The PDK used here is ASAP7 with modified .lib files: the timing, capacitance and power values were changed, while the .lef, .gds and wire RC files are unchanged. All results below are for the modified .lib, and differ from what the original PDK gives.

### config.mk
export PLATFORM = asap7
export DESIGN_NAME = uart_tx_fifo
export DESIGN_NICKNAME = d
export VERILOG_FILES = /design/src/rtl/uart_tx_fifo.sv
export SDC_FILE = /design/constraint.sdc
export NUM_CORES = 1
export LEC_CHECK = 0
export BUFFER_PORTS_ARGS = -buffer_cell BUFx4_ASAP7_75t_R
export CAP_MARGIN = 5
export CELL_PAD_IN_SITES_DETAIL_PLACEMENT = 1
export CELL_PAD_IN_SITES_GLOBAL_PLACEMENT = 2
export CORE_MARGIN = 1.5
export CORE_UTILIZATION = 45
export CORNER = TC
export DETAILED_ROUTE_END_ITERATION = 16
export MAX_ROUTING_LAYER = M5
export PLACE_DENSITY_LB_ADDON = 0.1
export RECOVER_POWER = 50
export SLEW_MARGIN = 0
export SYNTH_ARGS = -nofsm -noshare
export SYNTH_HDL_FRONTEND = slang
export SYNTH_SLANG_ARGS = --single-unit
export TC_NLDM_LIB_FILES = /design/modified/asap7sc7p5t_AO_RVT_TT_nldm_211120.lib /design/modified/asap7sc7p5t_INVBUF_RVT_TT_nldm_220122.lib /design/modified/asap7sc7p5t_OA_RVT_TT_nldm_211120.lib /design/modified/asap7sc7p5t_SIMPLE_RVT_TT_nldm_211120.lib /design/modified/asap7sc7p5t_SEQ_RVT_TT_nldm_220123.lib
### constraint.sdc
# times in ps, capacitances in fF
create_clock -name clk -period 870 [get_ports clk]
set_input_delay 87 -clock clk [delete_from_list [all_inputs] [get_ports clk]]
set_output_delay 87 -clock clk [all_outputs]
set_load 5 [all_outputs]
### src/rtl/uart_tx_fifo.sv
// uart_tx_fifo
//   Byte FIFO that feeds a UART transmitter through a start/done handshake.
//   The host pushes bytes with wr_en/wr_data. The sender FSM presents the
//   oldest byte on tx_data and raises tx_start. It pops that byte only when
//   the transmitter reports completion with a rising edge on tx_done. Until
//   then the byte stays in the FIFO and is included in count.
//
//   Optional feature, macro UART_TX_FIFO_RETRY_EN:
//     A completion reported with tx_err=1 resends the byte instead of
//     popping it. At most 3 retries are made per byte. The following
//     completion pops the byte whatever tx_err says.
//     Without the macro, every completion pops and tx_err is ignored.
//
// Ports
//   clk      in   single clock, rising edge
//   rst      in   asynchronous active-low reset
//   wr_en    in   host write strobe (one byte per cycle)
//   wr_data  in   host byte
//   flush    in   synchronous clear of FIFO and sender (wins over wr_en)
//   full     out  count == DEPTH
//   empty    out  count == 0
//   count    out  stored bytes, including the byte being sent
//   ovf_err  out  sticky: write attempted while full
//   tx_start out  request to transmitter (level, high only while sending)
//   tx_data  out  byte presented to transmitter
//   tx_done  in   transmitter completion (level, synchronous to clk)
//   tx_err   in   transmitter error, sampled with the tx_done rise
module uart_tx_fifo #(
  parameter int DEPTH = 16,
  parameter int AW    = $clog2(DEPTH)
) (
  input  logic          clk,
  input  logic          rst,
  input  logic          wr_en,
  input  logic [7:0]    wr_data,
  input  logic          flush,
  output logic          full,
  output logic          empty,
  output logic [AW:0]   count,
  output logic          ovf_err,
  output logic          tx_start,
  output logic [7:0]    tx_data,
  input  logic          tx_done,
  input  logic          tx_err
);

  typedef enum logic [1:0] {IDLE, LOAD, SEND, WAIT_LOW} state_t;

  localparam logic [AW:0]   FULL_CNT = (AW+1)'(DEPTH);
  localparam logic [AW:0]   CNT_ONE  = (AW+1)'(1);
  localparam logic [AW-1:0] PTR_ONE  = AW'(1);

  logic [7:0]    mem [DEPTH];
  state_t        state_reg;
  logic [AW-1:0] rd_ptr_reg;
  logic [AW-1:0] wr_ptr_reg;
  logic [AW:0]   count_reg;
  logic          ovf_reg;
  logic          tx_start_reg;
  logic [7:0]    tx_data_reg;
  logic          tx_done_q;

  logic done_rise;
  logic send_done;
  logic push;
  logic pop;

  assign full     = (count_reg == FULL_CNT);
  assign empty    = (count_reg == '0);
  assign count    = count_reg;
  assign ovf_err  = ovf_reg;
  assign tx_start = tx_start_reg;
  assign tx_data  = tx_data_reg;

  // Completion is an edge of the tx_done level. Only an edge seen while
  // sending has any effect.
  assign done_rise = tx_done & ~tx_done_q;
  assign send_done = (state_reg == SEND) & done_rise;

  // The full test uses the current count, so a write into a full FIFO is
  // dropped even when a pop frees a slot in the same cycle.
  assign push = wr_en & ~full & ~flush;

`ifdef UART_TX_FIFO_RETRY_EN
  logic [1:0] retry_cnt_reg;
  // Pop on success, or once three retries have been used up.
  assign pop = send_done & (~tx_err | (retry_cnt_reg == 2'd3));
`else
  assign pop = send_done;
  // tx_err has no effect when retries are not built in.
  logic unused_tx_err;
  assign unused_tx_err = tx_err;
`endif

  // Storage array has no reset, so it can map onto RAM.
  always_ff @(posedge clk) begin
    if (push) begin
      mem[wr_ptr_reg] <= wr_data;
    end
  end

  always_ff @(posedge clk or negedge rst) begin
    if (!rst) begin
      state_reg     <= IDLE;
      rd_ptr_reg    <= '0;
      wr_ptr_reg    <= '0;
      count_reg     <= '0;
      ovf_reg       <= 1'b0;
      tx_start_reg  <= 1'b0;
      tx_data_reg   <= 8'h00;
      tx_done_q     <= 1'b0;
`ifdef UART_TX_FIFO_RETRY_EN
      retry_cnt_reg <= 2'd0;
`endif
    end else begin
      tx_done_q <= tx_done;
      if (flush) begin
        state_reg     <= IDLE;
        rd_ptr_reg    <= '0;
        wr_ptr_reg    <= '0;
        count_reg     <= '0;
        ovf_reg       <= 1'b0;
        tx_start_reg  <= 1'b0;
`ifdef UART_TX_FIFO_RETRY_EN
        retry_cnt_reg <= 2'd0;
`endif
      end else begin
        if (wr_en && full) begin
          ovf_reg <= 1'b1;
        end
        if (push) begin
          wr_ptr_reg <= wr_ptr_reg + PTR_ONE;
        end
        if (pop) begin
          rd_ptr_reg <= rd_ptr_reg + PTR_ONE;
        end
        if (push && !pop) begin
          count_reg <= count_reg + CNT_ONE;
        end else if (pop && !push) begin
          count_reg <= count_reg - CNT_ONE;
        end

        case (state_reg)
          IDLE: begin
            if (!empty) begin
              state_reg <= LOAD;
            end
          end
          LOAD: begin
            // Registered read of the head byte. This is the only place
            // where tx_data changes.
            tx_data_reg  <= mem[rd_ptr_reg];
            tx_start_reg <= 1'b1;
            state_reg    <= SEND;
          end
          SEND: begin
            if (done_rise) begin
              tx_start_reg <= 1'b0;
              state_reg    <= WAIT_LOW;
`ifdef UART_TX_FIFO_RETRY_EN
              if (pop) begin
                retry_cnt_reg <= 2'd0;
              end else begin
                retry_cnt_reg <= retry_cnt_reg + 2'd1;
              end
`endif
            end
          end
          WAIT_LOW: begin
            if (!tx_done) begin
              state_reg <= IDLE;
            end
          end
          default: state_reg <= IDLE;
        endcase
      end
    end
  end

endmodule
### asap7_excerpts/config.mk
# Some lines of asap7/config.mk
# The design's config.mk overrides what is set with ?=.
export DONT_USE_CELLS          = *x1p*_ASAP7* *xp*_ASAP7*
export DONT_USE_CELLS          += SDF* ICG*
export MIN_ROUTING_LAYER       ?= M2
export MIN_CLK_ROUTING_LAYER   ?= M4
export MAX_ROUTING_LAYER       ?= M7
### asap7_excerpts/tech.lef
# Some lines of asap7/lef/asap7_tech_1x_201209.lef
LAYER M2
  TYPE ROUTING ;
  DIRECTION HORIZONTAL ;
  WIDTH 0.018 ;
  PITCH 0.045 0.036 ;
END M2
LAYER M3
  TYPE ROUTING ;
  DIRECTION VERTICAL ;
  PITCH 0.036 ;
  WIDTH 0.018 ;
END M3
LAYER M4
  TYPE ROUTING ;
  DIRECTION HORIZONTAL ;
  PITCH 0.048 ;
  WIDTH 0.024 ;
END M4
LAYER M5
  TYPE ROUTING ;
  DIRECTION VERTICAL ;
  PITCH 0.048 ;
  WIDTH 0.024 ;
END M5
LAYER M6
  TYPE ROUTING ;
  DIRECTION HORIZONTAL ;
  PITCH 0.064 ;
  WIDTH 0.032 ;
END M6
LAYER M7
  TYPE ROUTING ;
  DIRECTION VERTICAL ;
  PITCH 0.064 ;
  WIDTH 0.032 ;
  TYPE ROUTING ;
  DIRECTION VERTICAL ;
END M7
# Some lines of asap7/lef/asap7sc7p5t_28_R_1x_220121a.lef
SITE asap7sc7p5t
  CLASS CORE ;
  SIZE 0.054 BY 0.270 ;
END asap7sc7p5t
### asap7_excerpts/setRC.tcl
# Some lines of asap7/setRC.tcl
# Resistance in kohm and capacitance in fF, per um of wire. Final timing uses extracted values instead.
set_layer_rc -layer M2 -resistance 4.62311E-02 -capacitance 1.84542E-01
set_layer_rc -layer M3 -resistance 3.63251E-02 -capacitance 1.53955E-01
set_layer_rc -layer M4 -resistance 2.03083E-02 -capacitance 1.89434E-01
set_layer_rc -layer M5 -resistance 1.93005E-02 -capacitance 1.71593E-01
set_layer_rc -layer M6 -resistance 1.18619E-02 -capacitance 1.76146E-01
set_layer_rc -layer M7 -resistance 1.25311E-02 -capacitance 1.47030E-01
set_wire_rc -signal -resistance 3.23151E-02 -capacitance 1.73323E-01
set_wire_rc -clock -resistance 5.13971E-02 -capacitance 1.44549E-01
### asap7_excerpts/modified/cells.lib
/* modified .lib: these are not the original PDK's values */
/* An excerpt, not the whole library; the values are the modified ones that the flow read. It holds,
   for a selection of cell families, the type with the most instances after synthesis (run 1). It
   also covers part of the worst setup path after layout (run 1). Delay tables are given for some
   arcs of that path, cut to the rows and columns near its slews and loads. Where several tables fit
   an arc's edges, the slowest sets its delay; tables that set no delay on this path are left out.
   Further tables are examples, with their first few index points only. Units and nominal
   conditions, the same in each file, are given once. Other cells, attributes and tables are
   omitted. */
/* /design/modified/asap7sc7p5t_AO_RVT_TT_nldm_211120.lib (modified) */
library (asap7sc7p5t_AO_RVT_TT_nldm_211120) {
  delay_model : table_lookup;
  capacitive_load_unit (1,ff);
  leakage_power_unit : "1pW";
  time_unit : "1ps";
  voltage_unit : "1V";
  input_threshold_pct_fall : 50;
  input_threshold_pct_rise : 50;
  nom_voltage : 0.7;
  output_threshold_pct_fall : 50;
  output_threshold_pct_rise : 50;
  slew_lower_threshold_pct_fall : 10;
  slew_lower_threshold_pct_rise : 10;
  slew_upper_threshold_pct_fall : 90;
  slew_upper_threshold_pct_rise : 90;
  lu_table_template (delay_template_7x7_x1) {
    variable_1 : input_net_transition;
    variable_2 : total_output_net_capacitance;
  }
  power_lut_template (power_template_7x7_x1) {
    variable_1 : input_transition_time;
    variable_2 : total_output_net_capacitance;
  }
  cell (AO21x1_ASAP7_75t_R) {
    area : 0.08748;
    leakage_power () {
      value : 104.346;
    }
    pin (Y) {
      direction : output;
      function : "(A1 * A2) + (B)";
      internal_power () {
        related_pin : "B";
        when : "(!A1 * !A2)";
        rise_power (power_template_7x7_x1) {
          index_1 ("5, 10, 20");
          index_2 ("0.72, 1.44");
          values ( \
            "0.113201, 0.117741", \
            "0.108541, 0.112825", \
            "0.103976, 0.107587" \
          );
        }
      }
    }
    pin (A1) {
      direction : input;
      capacitance : 0.4337;
    }
    pin (A2) {
      direction : input;
      capacitance : 0.444616;
    }
    pin (B) {
      direction : input;
      capacitance : 0.445175;
    }
  }
  cell (AOI211x1_ASAP7_75t_R) {
    area : 0.17496;
    pin (Y) {
      direction : output;
      function : "(!A1 * !B * !C) + (!A2 * !B * !C)";
      timing () {
        related_pin : "A2";
        timing_sense : negative_unate;
        timing_type : combinational;
        cell_fall (delay_template_7x7_x1) {
          index_1 ("20, 40, 80");
          index_2 ("5.76, 11.52, 23.04");
          values ( \
            "54.3945, 91.2667, 164.422", \
            "62.0611, 98.6278, 171.697", \
            "77.2607, 113.798, 187.042" \
          );
        }
      }
    }
    pin (A1) {
      direction : input;
      capacitance : 0.640655;
    }
    pin (A2) {
      direction : input;
      capacitance : 0.705945;
    }
    pin (B) {
      direction : input;
      capacitance : 0.686924;
    }
    pin (C) {
      direction : input;
      capacitance : 0.752068;
    }
  }
}
/* /design/modified/asap7sc7p5t_INVBUF_RVT_TT_nldm_220122.lib (modified) */
library (asap7sc7p5t_INVBUF_RVT_TT_nldm_211120) {
  lu_table_template (delay_template_7x7_x1) {
    variable_1 : input_net_transition;
    variable_2 : total_output_net_capacitance;
  }
  cell (BUFx2_ASAP7_75t_R) {
    area : 0.0729;
    leakage_power () {
      value : 159.618;
    }
    pin (Y) {
      direction : output;
      function : "A";
      timing () {
        related_pin : "A";
        timing_sense : positive_unate;
        timing_type : combinational;
        cell_rise (delay_template_7x7_x1) {
          index_1 ("5, 10");
          index_2 ("1.44, 2.88, 5.76");
          values ( \
            "10.2835, 12.2968, 15.9249", \
            "11.3629, 13.334, 17.0285" \
          );
        }
      }
    }
    pin (A) {
      direction : input;
      capacitance : 0.443452;
    }
  }
  cell (INVx1_ASAP7_75t_R) {
    area : 0.04374;
    leakage_power () {
      value : 55.7631;
    }
    pin (Y) {
      direction : output;
      function : "!A";
      timing () {
        related_pin : "A";
        timing_sense : negative_unate;
        timing_type : combinational;
        cell_rise (delay_template_7x7_x1) {
          index_1 ("20, 40, 80");
          index_2 ("1.44, 2.88, 5.76");
          values ( \
            "11.4514, 15.8735, 24.3431", \
            "15.5239, 21.1771, 29.9714", \
            "21.0925, 29.0555, 40.7397" \
          );
        }
      }
    }
    pin (A) {
      direction : input;
      capacitance : 0.644725;
    }
  }
}
/* /design/modified/asap7sc7p5t_OA_RVT_TT_nldm_211120.lib (modified) */
library (asap7sc7p5t_OA_RVT_TT_nldm_211120) {
  lu_table_template (delay_template_7x7_x1) {
    variable_1 : input_net_transition;
    variable_2 : total_output_net_capacitance;
  }
  cell (OAI21x1_ASAP7_75t_R) {
    area : 0.11664;
    leakage_power () {
      value : 141.486;
    }
    pin (Y) {
      direction : output;
      function : "(!A1 * !A2) + (!B)";
      timing () {
        related_pin : "A1";
        timing_sense : negative_unate;
        timing_type : combinational;
        cell_rise (delay_template_7x7_x1) {
          index_1 ("5, 10, 20");
          index_2 ("0.72, 1.44, 2.88");
          values ( \
            "8.05865, 10.2815, 14.693", \
            "9.24191, 11.4871, 15.9264", \
            "11.6963, 14.0579, 18.5128" \
          );
        }
      }
    }
    pin (A1) {
      direction : input;
      capacitance : 1.0679;
    }
    pin (A2) {
      direction : input;
      capacitance : 0.914397;
    }
    pin (B) {
      direction : input;
      capacitance : 1.20066;
    }
  }
}
/* /design/modified/asap7sc7p5t_SIMPLE_RVT_TT_nldm_211120.lib (modified) */
library (asap7sc7p5t_SIMPLE_RVT_TT_nldm_211120) {
  lu_table_template (delay_template_7x7_x1) {
    variable_1 : input_net_transition;
    variable_2 : total_output_net_capacitance;
  }
  power_lut_template (power_template_7x7_x1) {
    variable_1 : input_transition_time;
    variable_2 : total_output_net_capacitance;
  }
  cell (AND2x2_ASAP7_75t_R) {
    area : 0.08748;
    leakage_power () {
      value : 97.3609;
    }
    pin (Y) {
      direction : output;
      function : "(A * B)";
      timing () {
        related_pin : "B";
        timing_sense : positive_unate;
        timing_type : combinational;
        cell_fall (delay_template_7x7_x1) {
          index_1 ("160, 320");
          index_2 ("1.44, 2.88, 5.76");
          values ( \
            "53.7587, 57.6448, 63.7753", \
            "71.9243, 76.4016, 83.1723" \
          );
        }
      }
    }
    pin (A) {
      direction : input;
      capacitance : 0.521992;
    }
    pin (B) {
      direction : input;
      capacitance : 0.568428;
    }
  }
  cell (FAx1_ASAP7_75t_R) {
    area : 0.20412;
    leakage_power () {
      value : 233.408;
    }
    pin (CON) {
      direction : output;
      function : "(!A * !B) + (!A * !CI) + (!B * !CI)";
      timing () {
        related_pin : "CI";
        timing_sense : negative_unate;
        timing_type : combinational;
        when : "(A * !B)";
        cell_fall (delay_template_7x7_x1) {
          index_1 ("5, 10, 20, 40");
          index_2 ("2.88, 5.76, 11.52");
          values ( \
            "24.3695, 39.5248, 69.7208", \
            "25.9023, 41.0531, 71.2002", \
            "28.838, 43.8996, 74.1696", \
            "34.7291, 49.9724, 80.1734" \
          );
        }
      }
    }
    pin (SN) {
      direction : output;
      function : "(A * B * !CI) + (A * !B * CI) + (!A * B * CI) + (!A * !B * !CI)";
    }
    pin (A) {
      direction : input;
      capacitance : 2.02793;
    }
    pin (B) {
      direction : input;
      capacitance : 2.21635;
    }
    pin (CI) {
      direction : input;
      capacitance : 1.65885;
    }
  }
  cell (NAND2x1_ASAP7_75t_R) {
    area : 0.08748;
    leakage_power () {
      value : 92.1479;
    }
    pin (Y) {
      direction : output;
      function : "(!A) + (!B)";
      timing () {
        related_pin : "A";
        timing_sense : negative_unate;
        timing_type : combinational;
        cell_rise (delay_template_7x7_x1) {
          index_1 ("5, 10, 20");
          index_2 ("0.72, 1.44, 2.88");
          values ( \
            "9.85825, 12.6742, 18.1667", \
            "11.4879, 14.3963, 19.8704", \
            "14.9632, 17.8168, 23.3587" \
          );
        }
      }
    }
    pin (A) {
      direction : input;
      capacitance : 0.821852;
    }
    pin (B) {
      direction : input;
      capacitance : 0.821975;
    }
  }
  cell (NOR2x1_ASAP7_75t_R) {
    area : 0.08748;
    leakage_power () {
      value : 47.5964;
    }
    pin (Y) {
      direction : output;
      function : "(!A * !B)";
      timing () {
        related_pin : "A";
        timing_sense : negative_unate;
        timing_type : combinational;
        cell_rise (delay_template_7x7_x1) {
          index_1 ("5, 10");
          index_2 ("0.72, 1.44, 2.88");
          values ( \
            "6.64724, 8.65669, 12.6153", \
            "7.72415, 9.74946, 13.7287" \
          );
        }
      }
      internal_power () {
        related_pin : "B";
        rise_power (power_template_7x7_x1) {
          index_1 ("5, 10, 20");
          index_2 ("0.72, 1.44");
          values ( \
            "0.221239, 0.225574", \
            "0.214224, 0.220896", \
            "0.209408, 0.212964" \
          );
        }
      }
    }
    pin (A) {
      direction : input;
      capacitance : 0.831129;
    }
    pin (B) {
      direction : input;
      capacitance : 0.844259;
    }
  }
  cell (OR2x2_ASAP7_75t_R) {
    area : 0.08748;
    leakage_power () {
      value : 126.156;
    }
    pin (Y) {
      direction : output;
      function : "(A) + (B)";
    }
    pin (A) {
      direction : input;
      capacitance : 0.491515;
    }
    pin (B) {
      direction : input;
      capacitance : 0.505141;
    }
  }
  cell (OR3x1_ASAP7_75t_R) {
    area : 0.08748;
    pin (Y) {
      direction : output;
      function : "(A) + (B) + (C)";
      timing () {
        related_pin : "C";
        timing_sense : positive_unate;
        timing_type : combinational;
        cell_fall (delay_template_7x7_x1) {
          index_1 ("10, 20");
          index_2 ("0.72, 1.44");
          values ( \
            "29.3647, 32.9975", \
            "31.4741, 35.1018" \
          );
        }
      }
    }
    pin (A) {
      direction : input;
      capacitance : 0.573764;
    }
    pin (B) {
      direction : input;
      capacitance : 0.53647;
    }
    pin (C) {
      direction : input;
      capacitance : 0.536748;
    }
  }
  cell (TIEHIx1_ASAP7_75t_R) {
    area : 0.04374;
    leakage_power () {
      value : 0.569941;
    }
    pin (H) {
      direction : output;
      function : "1";
    }
  }
  cell (XNOR2x2_ASAP7_75t_R) {
    area : 0.16038;
    leakage_power () {
      value : 210.518;
    }
    pin (Y) {
      direction : output;
      function : "(A * B) + (!A * !B)";
      timing () {
        related_pin : "A";
        timing_sense : positive_unate;
        timing_type : combinational;
        when : "B";
        cell_rise (delay_template_7x7_x1) {
          index_1 ("5, 10");
          index_2 ("1.44, 2.88, 5.76");
          values ( \
            "16.9815, 19.8474, 24.769", \
            "17.8769, 20.7424, 25.665" \
          );
        }
      }
    }
    pin (A) {
      direction : input;
      capacitance : 0.84621;
    }
    pin (B) {
      direction : input;
      capacitance : 0.818103;
    }
  }
}
/* /design/modified/asap7sc7p5t_SEQ_RVT_TT_nldm_220123.lib (modified) */
library (asap7sc7p5t_SEQ_RVT_TT_nldm_220123) {
  lu_table_template (delay_template_7x7) {
    variable_1 : input_net_transition;
    variable_2 : total_output_net_capacitance;
  }
  power_lut_template (passive_power_template_7x1) {
    variable_1 : input_transition_time;
  }
  cell (DFFASRHQNx1_ASAP7_75t_R) {
    area : 0.37908;
    pin (QN) {
      direction : output;
      function : "IQN";
      timing () {
        related_pin : "CLK";
        timing_sense : non_unate;
        timing_type : rising_edge;
        cell_rise (delay_template_7x7) {
          index_1 ("5, 10, 20");
          index_2 ("1.44, 2.88, 5.76");
          values ( \
            "43.4839, 50.0512, 60.9137", \
            "44.8106, 51.3824, 62.2456", \
            "47.4076, 53.9723, 64.8317" \
          );
        }
      }
    }
    pin (CLK) {
      direction : input;
      capacitance : 0.36569;
    }
    pin (D) {
      direction : input;
      capacitance : 0.443726;
    }
    pin (RESETN) {
      direction : input;
      capacitance : 0.584434;
    }
    pin (SETN) {
      direction : input;
      capacitance : 0.852766;
    }
    ff (IQN,IQNN) {
      clear : "!SETN";
      clocked_on : "CLK";
      next_state : "!D";
      preset : "!RESETN";
    }
  }
  cell (DFFHQNx1_ASAP7_75t_R) {
    area : 0.2916;
    leakage_power () {
      value : 142.437;
    }
    pin (QN) {
      direction : output;
      function : "IQN";
    }
    pin (CLK) {
      direction : input;
      capacitance : 0.375041;
      internal_power () {
        when : "(!D * !QN)";
        fall_power (passive_power_template_7x1) {
          index_1 ("5, 10, 20");
          values ( \
            "0.453331, 0.45062, 0.44596" \
          );
        }
      }
    }
    pin (D) {
      direction : input;
      capacitance : 0.441469;
    }
    ff (IQN,IQNN) {
      clocked_on : "CLK";
      next_state : "!D";
    }
  }
}
The following results are with the modified .lib, not the original.
-- The excerpt's cells in the synthesized netlist (run 1)
- instances and area (cell type ; number ; area of all instances (um2)):
    AO21x1 ; 212 ; 18.546
    NOR2x1 ; 135 ; 11.810
    DFFHQNx1 ; 128 ; 37.325
    AND2x2 ; 79 ; 6.911
    BUFx2 ; 70 ; 5.103
    INVx1 ; 33 ; 1.443
    DFFASRHQNx1 ; 26 ; 9.856
    OAI21x1 ; 11 ; 1.283
    OR2x2 ; 8 ; 0.700
    OR3x1 ; 5 ; 0.437
    XNOR2x2 ; 4 ; 0.642
    NAND2x1 ; 4 ; 0.350
    FAx1 ; 2 ; 0.408
    AOI211x1 ; 1 ; 0.175
    TIEHIx1 ; 1 ; 0.044
    types not in the excerpt (16) ; 74 ; 8.923
    all cells ; 793 ; 103.955

-- Worst setup path after layout (run 1), arc by arc
Extracted parasitics: loads include the wires, and delays are computed at the effective capacitance, not at the whole load.
- path kind: reg-to-reg
- launch clock arrival: 44.8 ps
- arc by arc (cell type ; arc ; transitions ; input wire delay (ps) ; input transition (ps) ; fanout ; output load (fF) ; arc delay (ps) ; output arrival (ps)):
    DFFASRHQNx1 ; CLK -> QN ; rise -> rise ; 0.0 ; 9.2 ; 5 ; 5.16 ; 59.6 ; 104.4
    AND4x1 ; C -> Y ; rise -> rise ; 0.3 ; 46.5 ; 5 ; 3.46 ; 50.7 ; 155.4
    AOI211x1 ; A2 -> Y ; rise -> fall ; 0.3 ; 40.0 ; 20 ; 14.47 ; 114.5 ; 270.1
    AND2x2 ; B -> Y ; fall -> fall ; 1.5 ; 223.3 ; 2 ; 3.01 ; 65.3 ; 336.9
    INVx1 ; A -> Y ; fall -> rise ; 0.2 ; 22.1 ; 1 ; 1.74 ; 12.8 ; 349.9
    FAx1 ; CI -> CON ; rise -> fall ; 0.1 ; 15.7 ; 3 ; 3.17 ; 29.0 ; 379.1
    FAx1 ; CI -> CON ; fall -> rise ; 0.1 ; 48.1 ; 1 ; 0.73 ; 28.6 ; 407.7
    INVx1 ; A -> Y ; rise -> fall ; 0.0 ; 38.7 ; 2 ; 1.95 ; 14.9 ; 422.6
    AND3x1 ; A -> Y ; fall -> fall ; 0.1 ; 17.1 ; 2 ; 1.63 ; 21.7 ; 444.5
    OR3x1 ; C -> Y ; fall -> fall ; 0.1 ; 15.4 ; 1 ; 0.93 ; 31.5 ; 476.1
    AOI21x1 ; A1 -> Y ; fall -> rise ; 0.1 ; 14.0 ; 1 ; 0.57 ; 12.5 ; 488.7
- arrival: 488.7 ps
- data required time: 900.2 ps
- setup slack: 411.4 ps

The following results are with the modified .lib, not the original.
==> out/results.ini, run 1 <==
[critical_path]
crit_arrival_ps=489
crit_type=flop to flop
critPathRequiredTime_ps=900
max_stage_delay_ps=114
cp_num_buf_inv=2
crit_chain=AND4x1, AOI211x1, AND2x2, INVx1, FAx1, FAx1, INVx1, AND3x1, OR3x1, AOI21x1
cp-start-kind=flop
crit_fanout=20
cp_top_family=simple AND/OR/NAND/NOR gates
cp-end-kind=flop
slowest_stage=AOI211x1

[synthesis]
avgSynthCellArea_um2=0.131
syn-cell-area_um2=104
synth.distinct_cells=31
synth_warnings=1
ys_ff_latch=154
ys_seq_area_frac=0.454
syn_inst=793

[die]
die_y_um=18.2
die_w_um=18.2
rows=55
ios=31
start_util=0.461
die-area_um2=331
core_um2=225

[global_routing]
grt_max_degree=69
grt_overflow=0
track_usage=0.107
first_global_vias=6635
grt_pass1_wl_um=3420

[outcome]
outcome=complete, no violations

[layout]
final_layout_size_suffix_gt1_frac=0.211
n_antenna_cell=0
largest_register_ffs=128
layout_commonest_cell=AO21x1
syn2layout_area_growth_pct=7.14
nFillCells=1435
fin_util=0.494
fin_nets=813
mostFrequentLayoutCells=AO21x1 (212), NOR2x1 (135), DFFHQNx1 (128)

[detailed_routing]
drc_errors=0
vias=6716
drt-total-wl_um=2190
drtIter0Drc=98
drtPass1Iterations=3
ant_nets=0
vias_per_cell=7.30
wl_per_cell_um=2.38

[clocking]
cts_hold_buf=0
postCtsSetupBuffers=0
clock_latency_ps=46
clk_path_buf_depth=2
htreeDepth=4
cts_tree=done
cts-resized-gates=0
clock-sinks=154
cts-root-buf=BUFx4
cts_inserted_buffers=17
clkTransAtPathRegs_ps=9

[place]
hpwl_um=1410
gp_congestion=0.585
port_buffers=29
pre_cts_slack_ps=415

[sta]
worst_pin_slew_ps=228
fin_ws_ps=411
setup_tns_ps=0
fmax_ghz=2.18
slew_viol_final=0
slew_headroom=0.287
rsz0062_at_grt=false
fin_skew_ps=4.38
finalHoldViolCount=0
final.min_clock_period_ps=459
finalCritPeriodShare=0.527
finalSetupViolCount=0

[job]
drv_cap=0

[pwr]
power_density_nw_per_um2=5020
power_leakage_nw=74.6
power.total_mw=0.559
vdd_ir_drop_max_mv=1.79

[hold_path]
hp-class=input port to flop

==> power by group <==
group	total (mW)	switching [mW]	internal, mW
Sequential	0.211	0.0154	0.195
Combinational	0.136	0.0564	0.0799
Clock	0.212	0.0695	0.142
==> worst register-to-register path, stage delays in order (launching register included) <==
cell	delay, ps
DFFASRHQNx1	60
AND4x1	51
AOI211x1	115
AND2x2	67
INVx1	13
FAx1	29
FAx1	29
INVx1	15
AND3x1	22
OR3x1	32
AOI21x1	13
==> cell usage after synthesis <==
library cell / number / area, um^2
XOR2x2: 1 / 0.160
FAx1: 2 / 0.408
AO222x2: 8 / 1.40
AO21x1: 212 / 18.5
AO211x2: 1 / 0.233
OA21x2: 3 / 0.306
TIEHIx1: 1 / 0.0437
AND4x2: 1 / 0.117
AND5x1: 1 / 0.117
NOR3x1: 2 / 0.321
AOI21x1: 1 / 0.117
AND4x1: 9 / 0.919
AND2x2: 79 / 6.91
OR5x1: 2 / 0.233
OR4x1: 2 / 0.204
AOI22x1: 16 / 2.33
OR3x1: 5 / 0.437
AO21x2: 1 / 0.102
OR2x2: 8 / 0.700
DFFASRHQNx1: 26 / 9.86
NOR2x1: 135 / 11.8
XNOR2x2: 4 / 0.642
NAND2x1: 4 / 0.350
DFFHQNx1: 128 / 37.3
AOI211x1: 1 / 0.175
OA211x2: 3 / 0.350
AND3x1: 22 / 1.92
OAI21x1: 11 / 1.28
BUFx3: 1 / 0.0875
INVx1: 33 / 1.44
BUFx2: 70 / 5.10
==> layout make-up <==
cell class                 instances  area [um^2]  share of cell area
timing repair buffer              31         3.15              0.0283
tie                               26         1.14              0.0102
clock buffer                      24         4.62              0.0415
clock inverter                     8        0.554             0.00497
sequential                       154         47.2               0.424
multi-input combinational        534         50.1               0.450
inverter                          33         1.44              0.0130
tap                              110         3.21              0.0288
==> metrics by stage <==
step | instances | instance area (um^2) | hold slack, ps
finish | 920 | 111 | 47.9
global route | 920 | 111 | 44.5
CTS | 920 | 111 | 42.7
detailed placement | 888 | 106 | 51.9
global placement | 888 | 106 | 51.2
floorplan | 818 | 105 | 49.7
==> metal layers <==
layer	up-vias	routed length [um]	track usage
M2	3829	941	0.190
M3	230	1110	0.173
M7	-	0	-
M6	0	0	-
M4	30	109	0.0194
M5	0	36	0.0168
M1	2627	-	-
==> cells by family (layout without fill, tap and decap cells) <==
logic type | count (synthesis) | after routing | share of synthesized area
flip-flops | 154 | 154 | 0.454
adder cells (fa/ha/maj) | 2 | 2 | 0.00393
XOR/XNOR | 5 | 5 | 0.00771
buffers and inverters | 104 | 96 | 0.0638
AO/OA/AOI/OAI | 257 | 257 | 0.239
other | 1 | 26 | 0.000421
AND/OR/NAND/NOR | 270 | 270 | 0.231
==> path summary, 6_finish.rpt <==
path / from / end / slack, ps / cells after the start
worst max-delay path: count[2] / count[3] / 411 / 10
worst min-delay path: tx_done / tx_done_q / 48 / 1
worst max register to register: count[2] / count[3] / 411 / 10
worst min register to register: mem[11][2] / mem[11][2] / 51 / 2
max in group asynchronous: rst / tx_data[3] / 799 / 1
min in group asynchronous: rst / count[0] / 48 / 1
(Power assumes the default switching activity.)
==> inputs of run 2 (changes only) <==
ABC_AREA = 1   (was unset)
CORE_UTILIZATION = 38   (was 45)
clock period = 410 ps   (was 870 ps; I/O delays follow)
The following results are with the modified .lib, not the original.
==> run 2 against run 1 <==
Compared with the run above:
- sequential power up 120%
- clock power up 90%
- utilization down 8.7 points
- critical path depth up 2
- synthesized cell count up 41%
- critical path type unchanged
==> out/results.ini, run 2 <==
[global_routing]
grt_overflow=0  ; unchanged
grt_pass1_wl_um=5180  ; +51%
grt_max_degree=57  ; -17%
first_global_vias=8602  ; +30%
track_usage=0.115  ; +0.00804

[synthesis]
avgSynthCellArea_um2=0.124  ; -5.1%
ys_seq_area_frac=0.339  ; -0.115
synthTopCellsByCount=NOR2x1 (282), INVx1 (146), DFFHQNx1 (128)
synth.distinct_cells=29  ; -6.5%
yosysTopAreaCellShare=0.268  ; -0.0911
synth_flop_cell=DFFHQNx1
ys_ff_latch=154  ; unchanged
yosysMostFrequentCell=NOR2x1
syn-cell-area_um2=139  ; +34%
synthArstFlopShare=0.169  ; unchanged
synth_top_area_cell=DFFHQNx1
netlist_top_cells_area=DFFHQNx1 (27%), NOR2x1 (18%), NOR3x1 (12%)
syn_inst=1120  ; +41%
synth_warnings=1  ; unchanged

[clocking]
clk_path_buf_depth=2  ; unchanged
postCtsSetupBuffers=0  ; unchanged
cts-root-buf=BUFx4
cts_tree=done
clkTransAtPathRegs_ps=9  ; about the same
clock_latency_ps=46  ; about the same
cts_inserted_buffers=17  ; unchanged
htreeDepth=4  ; unchanged
clock-sinks=154  ; unchanged

[sta]
final.min_clock_period_ps=333  ; -126 ps
fin_skew_ps=2.96  ; -1.42 ps
worst_pin_slew_ps=173  ; -55.1 ps
finalSetupViolCount=0  ; unchanged
setup_tns_ps=0  ; unchanged
finalHoldViolCount=0  ; unchanged
finalCritPeriodShare=0.812  ; +0.284
slew_viol_final=0  ; unchanged
slew_headroom=0.459  ; +0.172
rsz0062_at_grt=false
fmax_ghz=3.01  ; +38%

[critical_path]
critPathRequiredTime_ps=438  ; -462 ps
crit_chain=INVx2, NOR2x1, NAND2x1, OAI21x1, NOR2x1, INVx4, FAx1, FAx1, XNOR2x2, OA21x2, OAI21x1, OAI21x1
rr_endpoint=count[3]
slowest_stage=DFFASRHQNx1
ff2ff_path_depth=12  ; +2
crit_arrival_ps=361  ; -128 ps
crit_fanout=7  ; -65%
cp-start-kind=flop
cp-end-kind=flop
crit_top_cell=OAI21x1
cp_top_family=adder cells
crit_type=flop to flop
cp_num_buf_inv=2  ; unchanged
max_stage_delay_ps=65  ; -50 ps
reg2reg_slack_ps=77  ; -334 ps
r2r_start=count[2]

[die]
ios=31  ; unchanged
die-area_um2=490  ; +48%
die_y_um=22.1  ; +22%
core_um2=361  ; +60%
start_util=0.386  ; -0.0757
rows=70  ; +27%
die_w_um=22.1  ; +22%

[layout]
mostFrequentLayoutCells=NOR2x1 (284), INVx1 (150), DFFHQNx1 (128)
final_layout_size_suffix_gt1_frac=0.150  ; -0.0610
multi_input_area_um2=77.9  ; +55%
largest_register_ffs=128  ; unchanged
layout_commonest_cell=NOR2x1
seq_area_um2=47.2  ; unchanged
fin_nets=1150  ; +41%
syn2layout_area_growth_pct=5.49
n_antenna_cell=0  ; unchanged
nFillCells=2217  ; +54%

[pwr]
power.switching_mw=0.424  ; +200%
power_frac_clock=0.313  ; -0.066
power_switching_share=0.329  ; +0.0766
pwr-share-seq=0.366  ; -0.011
vdd_ir_drop_max_mv=3.20  ; +79%
power_leakage_nw=94.3  ; +26%
p_comb_frac=0.321  ; +0.077
p_int_mw=0.864  ; +110%
power_density_nw_per_um2=8760  ; +75%
power.total_mw=1.29  ; +130%

[place]
port_buffers=29  ; unchanged
gp_congestion=0.575  ; -1.7%
hpwl_um=2120  ; +51%

[detailed_routing]
drtIter0Drc=135  ; +38%
drt-total-wl_um=3520  ; +60%
vias=9231  ; +37%
ant_nets=0  ; unchanged
wl_per_cell_um=2.73  ; +15%
drc_errors=0  ; unchanged
vias_per_cell=7.18  ; -1.7%
drtPass1Iterations=3  ; unchanged

[job]
drv_cap=0  ; unchanged

[outcome]
outcome=complete, no violations

[hold_path]
hp-class=input port to async pin

run 2: cell types whose count changed after synthesis, sizes merged, moves of 11 or more:
cell / delta
AOI22: -16
BUF: +15
INV: +123
NOR2: +151
OAI21: +41
AND3: +16
NAND2: +11
OA21: +62
NOR3: +108
AND2: -70
AO21: -206
AND4: +22
AOI21: +102
run 2: worst max path at each step:
stage,from,end,slack [ps],depth (start not counted)
2_1_floorplan,count[2],count[3],100,12
3_3_place_gp,flush,count[2],75,12
3_5_place_dp,flush,count[2],75,12
4_1_cts,count[2],count[3],90,12
5_1_grt,count[2],count[2],61,11
6_report,count[2],count[3],77,12
run 2: what timing repair did:
item                      CTS  global route
resized for setup           0             0
hold endpoints to repair   27             0
hold buffers                2             0
run 2: through the flow:
step	setup WS (ps)	utilization	hold slack [ps]	area [um^2]	cells
2_1_floorplan	100	-	24.7	140	1145
3_3_place_gp	75.4	0.396	45.0	143	1253
3_5_place_dp	75.3	0.396	44.9	143	1253
4_1_cts	90.4	0.408	3.68	148	1286
5_1_grt	60.7	0.407	6.59	147	1286
6_report	77.3	0.407	9.06	147	1286
run 2: worst register-to-register path, delay by kind of cell, from the launching register on:
family	cells	stage delay (ps)
DFF	1	65
and+or+nand+nor	3	69
adders and majority gates	2	69
buffers and inverters	2	24
xor gates and xnor gates	1	28
AOI/OAI and AO/OA	4	61
run 2: kinds of logic after synthesis:
kind of cell,Yosys count,synth area share
flops,154,0.339
fa+ha+maj,2,0.00293
xor+xnor,1,0.00115
compound gates,229,0.184
buf+inv,242,0.0998
simple gates,491,0.373
other cells,1,0.000314
run 2: power groups by stage:
stage	registers, mW	clock network [mW]	logic (mW)
after floorplan	0.473	0	0.344
after global placement	0.479	0	0.420
after detailed placement	0.479	0	0.423
after CTS	0.473	0.407	0.424
after global routing	0.475	0.421	0.437
final	0.471	0.403	0.413
run 2: final cells by class:
type	instances	share of cell area
flip-flops and latches	154	0.321
well taps	140	0.0278
tie cells	26	0.00774
clock inverters	9	0.00377
repair buffers	56	0.0360
clock buffers	22	0.0264
inverters	156	0.0474
multi-input cells	723	0.530
run 2: per-layer routing:
metal  routed length [um]  share of wire  global-route usage  up-vias
M1                      -              -                   -     3568
M3                   1750           0.50               0.185      252
M5                     35          0.010              0.0120        0
M7                      0              0                   -        -
M2                   1580           0.45               0.214     5376
M4                    146          0.042              0.0170       35
M6                      0              0                   -        0
==> inputs of run 3 (changes only) <==
CORE_UTILIZATION = 42   (was 38)
clock period = 340 ps   (was 410 ps; I/O delays follow)
The following results are with the modified .lib, not the original.
==> run 3 against run 2 <==
Compared with the run above:
- global-route usage grew 0.45 points
- utilization grew 4.3 points
- via count is essentially flat
- sequential share of layout area shrank 0.22 points
- critical endpoint unchanged
- highest routed layer unchanged
==> out/results.ini, run 3 (synthesized netlist as in run 2, its figures left out) <==
[outcome]
outcome=complete, no violations

[sta]
rsz0062_at_grt=false
fin_ws_ps=49.7  ; -27.5 ps
finalHoldViolCount=0  ; unchanged
slew_headroom=0.349  ; -0.110
fin_skew_ps=4.22  ; +1.26 ps
finalSetupViolCount=0  ; unchanged
setup_tns_ps=0  ; unchanged
finalCritPeriodShare=0.854  ; +0.0422
hold_slack_ps=8.20  ; -0.865 ps
fmax_ghz=3.45  ; +15%
worst_pin_slew_ps=208  ; +35.1 ps
final.min_clock_period_ps=290  ; -42.5 ps
slew_viol_final=0  ; unchanged

[pwr]
p_comb_frac=0.310  ; -0.011
power.switching_mw=0.507  ; +19%
power_density_nw_per_um2=10900  ; +24%
power_leakage_nw=97.1  ; +2.9%
power_frac_clock=0.338  ; +0.025
p_int_mw=1.10  ; +28%
vdd_ir_drop_max_mv=4.08  ; +28%
power_switching_share=0.314  ; -0.0150
pwr-share-seq=0.352  ; -0.014

[die]
die_w_um=21.2  ; -4.2%
rows=67  ; -4.3%
die-area_um2=450  ; -8.3%
core_um2=329  ; -8.9%
ios=31  ; unchanged
die_y_um=21.2  ; -4.2%
start_util=0.423  ; +0.0376

[detailed_routing]
drtIter0Drc=138  ; +2.2%
wl_per_cell_um=2.63  ; -3.8%
drc_errors=0  ; unchanged
ant_nets=0  ; unchanged
vias=9226  ; -0.054%
routed-wl-m3_um=1720  ; -1.7%
m4_length_um=138  ; -5.5%
drt-total-wl_um=3390  ; -3.7%
wirelength_m2_um=1490  ; -5.4%
vias_per_cell=7.17  ; -0.13%
drtPass1Iterations=3  ; unchanged

[clocking]
clkTransAtPathRegs_ps=8  ; about the same
postCtsSetupBuffers=0  ; unchanged
cts_tree=done
clock-sinks=154  ; unchanged
cts_inserted_buffers=17  ; unchanged
cts-resized-gates=0  ; unchanged
clk_path_buf_depth=2  ; unchanged
cts-root-buf=BUFx4
htreeDepth=4  ; unchanged
clock_latency_ps=47  ; +2 ps

[place]
port_buffers=29  ; unchanged
pre_cts_slack_ps=51.8  ; -23.4 ps
hpwl_um=2140  ; +0.86%
gp_congestion=0.593  ; +3.1%
place_inst=1252  ; -0.080%

[global_routing]
grt_max_degree=42  ; -26%
first_global_vias=8747  ; +1.7%
grt_overflow=0  ; unchanged
grt_pass1_wl_um=5080  ; -2.0%
track_usage=0.120  ; +0.00453

[layout]
fin_util=0.450  ; +0.0428
multi_input_area_um2=77.8  ; about the same
final_layout_size_suffix_gt1_frac=0.155  ; +0.00516
largest_register_ffs=128  ; unchanged
layout_commonest_cell=NOR2x1
mostFrequentLayoutCells=NOR2x1 (283), INVx1 (150), DFFHQNx1 (128)
layout.cells.non_filler=1287  ; +0.078%
syn2layout_area_growth_pct=6.24
fin_nets=1157  ; +0.61%
seq_area_um2=47.2  ; unchanged
n_antenna_cell=0  ; unchanged
nFillCells=2151  ; -3.0%

[hold_path]
worstHoldStart=flush
hold-path-cell-count=2
hp-class=input port to flop
holdPathEnd=rd_ptr_reg[1]

[job]
drv_cap=0  ; unchanged

[critical_path]
critPathRequiredTime_ps=370  ; -68 ps
crit_arrival_ps=320  ; -41 ps
reg2reg_slack_ps=50  ; -28 ps
cp_num_buf_inv=2  ; unchanged
cp_top_family=adder cells
r2r_start=count[2]
ff2ff_path_depth=12  ; unchanged
rr_endpoint=count[3]
crit_type=flop to flop
slowest_stage=DFFASRHQNx1
cp-end-kind=flop
crit_fanout=6  ; -1
crit_chain=INVx2, NOR2x1, NAND2x1, OAI21x1, NOR2x2, INVx4, FAx1, FAx1, XNOR2x2, OA21x2, OAI21x1, OAI21x1
cp-start-kind=flop
max_stage_delay_ps=65  ; about the same
crit_top_cell=OAI21x1

## run 3: cell count changes in the layout (fill, tap and decap cells not counted)
cell,previous run,this run
BUFx6f,2,3
INVx2,10,8
BUFx16f,0,1
BUFx3,17,20
BUFx2,12,13
BUFx8,1,4
NOR2x2,2,3
NOR2x1,284,283
BUFx4f,1,2
BUFx4,29,30
NOR3x1,109,110
NOR3x2,1,0
INVx3,4,2
## run 3: worst max-delay path by stage
stage	endpoint	start	slack [ps]	cells past startpoint
finish	count[3]	count[2]	50	12
global route	mem[4][4]	count[2]	30	9
CTS	count[3]	count[2]	54	12
detailed placement	count[3]	count[2]	52	12
global placement	count[2]	count[2]	51	11
floorplan	count[3]	count[2]	30	12
## run 3: area by class of cell
type                            count  share of cell area
Clock buffer                       26              0.0322
Clock inverter                      5             0.00197
Timing Repair Buffer               63              0.0402
Multi-Input combinational cell    723               0.526
Sequential cell                   154               0.319
Tap cell                          134              0.0264
Tie cell                           26             0.00768
Inverter                          156              0.0471
## run 3: metrics by stage
stage	area, um^2	total power [mW]
2_1_floorplan	140	0.985
3_3_place_gp	143	1.08
3_5_place_dp	143	1.08
4_1_cts	148	1.63
5_1_grt	148	1.66
6_report	148	1.61
## run 3: timing repair
action / 4_1_cts / 5_1_grt
endpoints found under the setup margin: 0 / 0
hold buffers: 3 / 1
endpoints found under the hold margin: 27 / 1
## run 3: per-layer routing
layer	up-vias	GRT usage	part of all wire
M7	-	-	0
M6	0	-	0
M5	0	0.0131	0.0086
M4	32	0.0180	0.041
M3	233	0.197	0.51
M2	5378	0.216	0.44
M1	3583	-	-
## run 3: power by group through the flow
stage / registers (mW) / clock network (mW) / logic, mW
2_1_floorplan: 0.571 / 0 / 0.415
3_3_place_gp: 0.576 / 0 / 0.505
3_5_place_dp: 0.576 / 0 / 0.508
4_1_cts: 0.569 / 0.550 / 0.510
5_1_grt: 0.572 / 0.565 / 0.528
6_report: 0.566 / 0.545 / 0.500
## run 3: worst reg2reg max path: cells and delay by family, from the launching register on
family / cells / stage delay (ps)
fa+ha+maj: 2 / 68
flops: 1 / 65
simple gates: 3 / 48
compound gates: 4 / 45
xor+xnor: 1 / 28
buf+inv: 2 / 22
